<file path="config.mk">
export PLATFORM = ihp-sg13g2
export DESIGN_NAME = ekf_stage_scheduler
export DESIGN_NICKNAME = d
export VERILOG_FILES = /design/src/rtl/ekf_stage_scheduler.sv
export SDC_FILE = /design/constraint.sdc
export NUM_CORES = 2
export LEC_CHECK = 0
export BUFFER_PORTS_ARGS = -buffer_cell sg13g2_buf_4
export CAP_MARGIN = 5
export CORE_MARGIN = 25
export CORE_UTILIZATION = 35
export CTS_CLUSTER_SIZE = 4
export DETAILED_ROUTE_END_ITERATION = 16
export PLACE_DENSITY_LB_ADDON = 0.08
export SLEW_MARGIN = 20
export SYNTH_ARGS = -nofsm -noshare
export SYNTH_HDL_FRONTEND = slang
export SYNTH_SLANG_ARGS = --single-unit
</file>
<file path="constraint.sdc">
create_clock -name clk -period 26.7 [get_ports clk]
set_input_delay 1.335 -clock clk [delete_from_list [all_inputs] [get_ports clk]]
set_output_delay 1.335 -clock clk [all_outputs]
set_load 0.02 [all_outputs]
</file>
<file path="src/rtl/ekf_stage_scheduler.sv">
// ekf_stage_scheduler: issues PRD, then NEW/ASSOC stage commands to the EKF-SLAM core from streamed odometry/observations.
// Optional macro EKF_SCHED_UPD_EN: each ASSOC command is followed by an UPD command on the same feature.
module ekf_stage_scheduler #(
  parameter int DW        = 32,
  parameter int TIME_W    = 16,
  parameter int MAX_FEAT  = 20,
  parameter int FEAT_AW   = 5,
  parameter int ASSOC_WIN = 20,
  parameter int HOLD_CYC  = 2
) (
  input  logic              clk,
  input  logic              sys_rst,
  input  logic              start,
  input  logic [TIME_W-1:0] frame_limit,
  input  logic              odo_val,
  output logic              odo_rdy,
  input  logic [DW-1:0]     odo_vlr,
  input  logic [DW-1:0]     odo_alpha,
  input  logic [TIME_W-1:0] odo_time,
  input  logic              obs_val,
  output logic              obs_rdy,
  input  logic              obs_last,
  input  logic              obs_empty,
  input  logic [DW-1:0]     obs_rk,
  input  logic [DW-1:0]     obs_phi,
  input  logic [TIME_W-1:0] obs_time,
  output logic [2:0]        stage_val,
  output logic [DW-1:0]     vlr,
  output logic [DW-1:0]     alpha,
  output logic [DW-1:0]     rk,
  output logic [DW-1:0]     phi,
  input  logic              stage_rdy,
  output logic              busy,
  output logic              done,
  output logic [TIME_W-1:0] frame_cnt,
  output logic              ovf_err
);

  localparam logic [2:0] STG_IDLE  = 3'd0;
  localparam logic [2:0] STG_PRD   = 3'd1;
  localparam logic [2:0] STG_NEW   = 3'd2;
  localparam logic [2:0] STG_ASSOC = 3'd4;
`ifdef EKF_SCHED_UPD_EN
  localparam logic [2:0] STG_UPD   = 3'd3;
`endif
  localparam int HW = (HOLD_CYC > 1) ? $clog2(HOLD_CYC) : 1;
  localparam logic [HW-1:0] HOLD_LAST = HW'(HOLD_CYC - 1);
  localparam logic signed [TIME_W:0] WIN = (TIME_W+1)'(ASSOC_WIN);

  typedef enum logic [3:0] {
    S_IDLE,
    S_GET_ODO,
    S_PRD_PULSE,
    S_PRD_WAIT,
    S_CHECK,
    S_FEAT_PULSE,
    S_FEAT_WAIT,
`ifdef EKF_SCHED_UPD_EN
    S_UPD_PULSE,
    S_UPD_WAIT,
`endif
    S_NEXT
  } state_t;

  state_t state, state_next;

  logic [DW-1:0]      feat_rk  [MAX_FEAT];
  logic [DW-1:0]      feat_phi [MAX_FEAT];
  logic [FEAT_AW-1:0] feat_cnt, idx, load_idx;
  logic [HW-1:0]      hold_cnt;
  logic [TIME_W-1:0]  obs_stamp, odo_stamp;
  logic [TIME_W:0]    diff;
  logic [2:0]         stage_next;
  logic obs_full, init_flag;
  logic hold_done, in_window, last_feat;
  logic run_start, run_end, odo_take, prd_ack, frame_drop, frame_done, feat_load;

  assign odo_rdy   = (state == S_GET_ODO);
  assign obs_rdy   = busy & ~obs_full;
  assign hold_done = (hold_cnt == HOLD_LAST);
  assign last_feat = (idx == feat_cnt - FEAT_AW'(1));
  // Observation stamps may precede the odometry stamp; the extra bit keeps the difference signed.
  assign diff      = {1'b0, obs_stamp} - {1'b0, odo_stamp};
  assign in_window = ($signed(diff) <= WIN);

  // State register.
  always_ff @(posedge clk or posedge sys_rst) begin
    if (sys_rst) state <= S_IDLE;
    else         state <= state_next;
  end

  // Next-state decode and per-cycle strobes for the datapath.
  always_comb begin
    state_next = state;
    run_start  = 1'b0;
    run_end    = 1'b0;
    odo_take   = 1'b0;
    prd_ack    = 1'b0;
    frame_drop = 1'b0;
    frame_done = 1'b0;
    feat_load  = 1'b0;
    load_idx   = idx;
    case (state)
      S_IDLE: begin
        if (start) begin
          run_start  = 1'b1;
          state_next = S_GET_ODO;
        end else begin
          state_next = S_IDLE;
        end
      end
      S_GET_ODO: begin
        if (odo_val) begin
          odo_take   = 1'b1;
          state_next = S_PRD_PULSE;
        end else begin
          state_next = S_GET_ODO;
        end
      end
      S_PRD_PULSE: begin
        if (hold_done) state_next = S_PRD_WAIT;
        else           state_next = S_PRD_PULSE;
      end
      S_PRD_WAIT: begin
        if (stage_rdy) begin
          prd_ack    = 1'b1;
          state_next = S_CHECK;
        end else begin
          state_next = S_PRD_WAIT;
        end
      end
      S_CHECK: begin
        if (obs_full && in_window) begin
          if (feat_cnt == '0) begin
            frame_drop = 1'b1;
            state_next = S_NEXT;
          end else begin
            feat_load  = 1'b1;
            load_idx   = '0;
            state_next = S_FEAT_PULSE;
          end
        end else begin
          state_next = S_NEXT;
        end
      end
      S_FEAT_PULSE: begin
        if (hold_done) state_next = S_FEAT_WAIT;
        else           state_next = S_FEAT_PULSE;
      end
      S_FEAT_WAIT: begin
        if (!stage_rdy) begin
          state_next = S_FEAT_WAIT;
`ifdef EKF_SCHED_UPD_EN
        end else if (!init_flag) begin
          state_next = S_UPD_PULSE;
`endif
        end else if (last_feat) begin
          frame_done = 1'b1;
          state_next = S_NEXT;
        end else begin
          feat_load  = 1'b1;
          load_idx   = idx + FEAT_AW'(1);
          state_next = S_FEAT_PULSE;
        end
      end
`ifdef EKF_SCHED_UPD_EN
      S_UPD_PULSE: begin
        if (hold_done) state_next = S_UPD_WAIT;
        else           state_next = S_UPD_PULSE;
      end
      S_UPD_WAIT: begin
        if (!stage_rdy) begin
          state_next = S_UPD_WAIT;
        end else if (last_feat) begin
          frame_done = 1'b1;
          state_next = S_NEXT;
        end else begin
          feat_load  = 1'b1;
          load_idx   = idx + FEAT_AW'(1);
          state_next = S_FEAT_PULSE;
        end
      end
`endif
      S_NEXT: begin
        if ((frame_limit != '0) && (frame_cnt == frame_limit)) begin
          run_end    = 1'b1;
          state_next = S_IDLE;
        end else begin
          state_next = S_GET_ODO;
        end
      end
      default: state_next = S_IDLE;
    endcase
  end

  // Stage code to present on the next cycle; registering it keeps stage_val glitch-free.
  always_comb begin
    case (state_next)
      S_PRD_PULSE:  stage_next = STG_PRD;
      S_FEAT_PULSE: stage_next = init_flag ? STG_NEW : STG_ASSOC;
`ifdef EKF_SCHED_UPD_EN
      S_UPD_PULSE:  stage_next = STG_UPD;
`endif
      default:      stage_next = STG_IDLE;
    endcase
  end

  // Datapath: command outputs, run bookkeeping and the observation loader.
  always_ff @(posedge clk or posedge sys_rst) begin
    if (sys_rst) begin
      stage_val <= STG_IDLE;
      hold_cnt  <= '0;
      vlr       <= '0;
      alpha     <= '0;
      rk        <= '0;
      phi       <= '0;
      busy      <= 1'b0;
      done      <= 1'b0;
      frame_cnt <= '0;
      ovf_err   <= 1'b0;
      odo_stamp <= '0;
      obs_stamp <= '0;
      idx       <= '0;
      feat_cnt  <= '0;
      obs_full  <= 1'b0;
      init_flag <= 1'b1;
      for (int i = 0; i < MAX_FEAT; i++) begin
        feat_rk[i]  <= '0;
        feat_phi[i] <= '0;
      end
    end else begin
      stage_val <= stage_next;
      hold_cnt  <= (state_next == state) ? hold_cnt + HW'(1) : '0;
      done      <= run_end;
      if (run_start) begin
        busy      <= 1'b1;
        frame_cnt <= '0;
      end else if (run_end) begin
        busy <= 1'b0;
      end else if (prd_ack) begin
        frame_cnt <= frame_cnt + TIME_W'(1);
      end
      if (odo_take) begin
        vlr       <= odo_vlr;
        alpha     <= odo_alpha;
        odo_stamp <= odo_time;
      end
      if (feat_load) begin
        idx <= load_idx;
        rk  <= feat_rk[load_idx];
        phi <= feat_phi[load_idx];
      end
      // The loader only runs while obs_full is clear, so it never races the FSM clearing the frame.
      if (frame_done) begin
        init_flag <= 1'b0;
        obs_full  <= 1'b0;
        feat_cnt  <= '0;
      end else if (frame_drop) begin
        obs_full <= 1'b0;
      end else if (obs_val && obs_rdy) begin
        if (!obs_empty) begin
          if (feat_cnt < FEAT_AW'(MAX_FEAT)) begin
            feat_rk[feat_cnt]  <= obs_rk;
            feat_phi[feat_cnt] <= obs_phi;
            feat_cnt           <= feat_cnt + FEAT_AW'(1);
          end else begin
            ovf_err <= 1'b1;
          end
        end
        if (obs_last) begin
          obs_stamp <= obs_time;
          obs_full  <= 1'b1;
        end
      end
    end
  end

endmodule

</file>
==> flow_summary.yaml <==
outcome:
  status: "complete, but fails checks"
  violations: "max-fanout violations"
cts:
  cts_hold_buf: 0
  cts_buffer_depth: 4
  path_clk_slew_ns: 0.02
  htreeDepth: 6
  cts_tree: "built"
  clock-root-buffer: "buf_16"
  clk_latency_ns: 0.47
  clock-sinks: 1478
  cts.repair.resized: 0
  cts_setup_buffers: 0
  numCtsBuffers: 451
timing:
  drv_fanout: 3
  setup_viol: 0
  rsz0062_at_grt: "no"
  hold_viol_final: 0
  drv_slew: 0
  slew_headroom_pct: 56.9
  setup_tns_ns: 0
  timing.fmax_mhz: 215
  worst_slew_pin_slew_ns: 1.08
  period_needed_ns: 4.65
  fin_skew_ns: 0.0205
  finalCritPeriodShare_pct: 17.4
detailed_routing:
  wl_um: 291000
  wl_per_cell_um: 43.2
  final_antenna_net_count: 0
  viasPerCell: 6.80
  post-route-drc-count: 0
  drt_iter0_drc: 1678
  drt_pass1_iterations: 7
  vias: 45900
pwr:
  pwr-share-clk_pct: 40.7
  vdd_drop_max_v: 0.00158
  share_comb_of_total_power_pct: 17.6
  seqPwrFrac_pct: 41.8
  power_density_nw_per_um2: 55.6
  intPower_mw: 6.64
  switchingPower_mw: 1.90
  switching_share_pct: 22.2
  p_leak_nw: 14600
setup_path:
  startpoint_type: "primary input"
  critPathKind: "primary input to flip-flop"
  crit_arrival_ns: 4.98
  path_max_fanout: 8
  end_kind: "flip-flop"
  worstPathRequired_ns: 27.03
logic_synthesis:
  ys_types: 43
  synth_area_per_cell_sq_um: 22.5
  ys.flop_type: "dfrbpq_1"
  syn_nets: 5901
  syn_inst: 5717
  ys_ff_latch: 1478
  synth-seq-area-share_pct: 56.2
  netlist_area_sq_um: 129000
  yosysWarnings: 1
layout:
  final_cell_mix: "dfrbpq_1 (1478), mux2_1 (1464), buf_1 (893), buf_16 (465), nor2_1 (462)"
  syn2layout_area_growth_pct: 19.4
  nFillCells: 21000
  final_common_cell: "dfrbpq_1"
  design_area_sq_um: 154000
  nets: 6919
  final_util_pct: 42.0
  drive_gt1_share_pct: 13.2
place:
  placed_area_sq_um: 133000
  io_buffers: 335
  routabilityCongestion: 0.502
  hpwlAfterDp_um: 219000
floorplan:
  dieArea_sq_um: 431000
  start_util_pct: 35.1
  die_y_um: 657
  core_sq_um: 367000
  die_x_um: 657
  placement_rows: 160
  n_tap_cell: 0
  boundaryPins: 336
global_routing:
  grt.total_usage_pct: 8.53
  grt_pass1_vias: 51700
  grt_first_pass_wirelength_um: 427000
  grt_max_degree: 17
  antenna_found_initial: 2
  grt_overflow_total: 0
worst_hold_path:
  holdCritPathClass: "flip-flop to flip-flop"
job:
  max-cap-violations: 0
synthesized netlist by cell type (76+ instances only):
library cell | count | area, sq um
buf_4 | 86 | 1250
mux4_1 | 96 | 3660
buf_8 | 82 | 1930
nor2_1 | 462 | 3350
nand3_1 | 185 | 1680
buf_2 | 78 | 708
inv_1 | 76 | 414
a21oi_1 | 82 | 744
nor4_1 | 77 | 838
o21ai_1 | 188 | 1710
dfrbpq_1 | 1478 | 72400
buf_1 | 402 | 2920
a22oi_1 | 168 | 1820
mux2_1 | 1464 | 26600
nand2_1 | 298 | 2160
critical path: stages:
cell     delay, ns
buf_4         0.08
o21ai_1       0.15
nor2_1        0.24
nand2_1       0.35
xor2_1        0.57
a21o_1        0.37
buf_1         0.28
buf_1         0.35
buf_1         0.34
buf_1         0.35
mux4_1        0.31
or2_1         0.10
nand4_1       0.05
nand3_1       0.09
power by group through the flow:
stage	Clock, mW	Sequential [mW]	Combinational, mW
finish	3.48	3.57	1.50
global route	3.59	3.60	1.66
CTS	3.48	3.58	1.53
detailed placement	0	3.60	1.52
global placement	0	3.60	1.53
floorplan	0	3.84	1.12
metrics by stage:
stage	hold WS, ns	setup slack [ns]	total power [mW]	instances
floorplan	0.242	0.438	4.96	5717
global placement	0.258	21.62	5.12	6282
detailed placement	0.255	21.52	5.12	6282
CTS	0.270	21.90	8.59	6748
global route	0.301	21.41	8.85	6748
finish	0.267	22.05	8.55	6751
state kept, by name, summed over array words and instances, names as in the netlist, 16 cells and up:
signal and flops:
feat_rk 640, obs_stamp 16, rk 32, feat_phi 640, phi 32, frame_cnt 16, odo_stamp 16, alpha 32
vlr 32
per-layer routing:
layer | vias to the layer above | track usage [%] | wire [um] | part of all wire [%]
Metal3 | 290 | 14.8 | 138000 | 47
Metal4 | 4 | 0 | 1350 | 0.46
Metal2 | 22100 | 19.7 | 152000 | 52
Metal5 | - | 0 | 30 | 0.010
Metal1 | 23500 | - | - | -
path summary, 6_finish.rpt:
check / start / endpoint / slack [ns] / depth (start not counted)
worst min register to register: init_flag / stage_val[1] / 0.27 / 1
worst max-delay path: stage_rdy / rk[14] / 22.05 / 14
min in group asynchronous: sys_rst / feat_rk[69] / 1.34 / 2
max in group asynchronous: sys_rst / feat_phi[51] / 22.64 / 13
worst min-delay path: init_flag / stage_val[1] / 0.27 / 1
worst max register to register: obs_stamp[0] / rk[20] / 22.06 / 19
logic make-up after synthesis:
group | count (synthesis) | share of synthesized area [%]
AOI/OAI and AO/OA | 482 | 3.79
xor gates and xnor gates | 49 | 0.552
buffers and inverters | 744 | 6.17
DFF | 1478 | 56.2
muxes | 1560 | 23.5
and+or+nand+nor | 1404 | 9.84
layout make-up:
class	count	area [sq um]	share of cell area (%)
clock buffers	465	21100	13.7
multi-input cells	3495	48500	31.5
clock inverters	1	7.26	0.00472
repair buffers	1228	11300	7.37
flip-flops and latches	1478	72400	47.1
inverters	81	468	0.304
diodes	3	16.3	0.0106
Power figures use the tool's default switching activity.
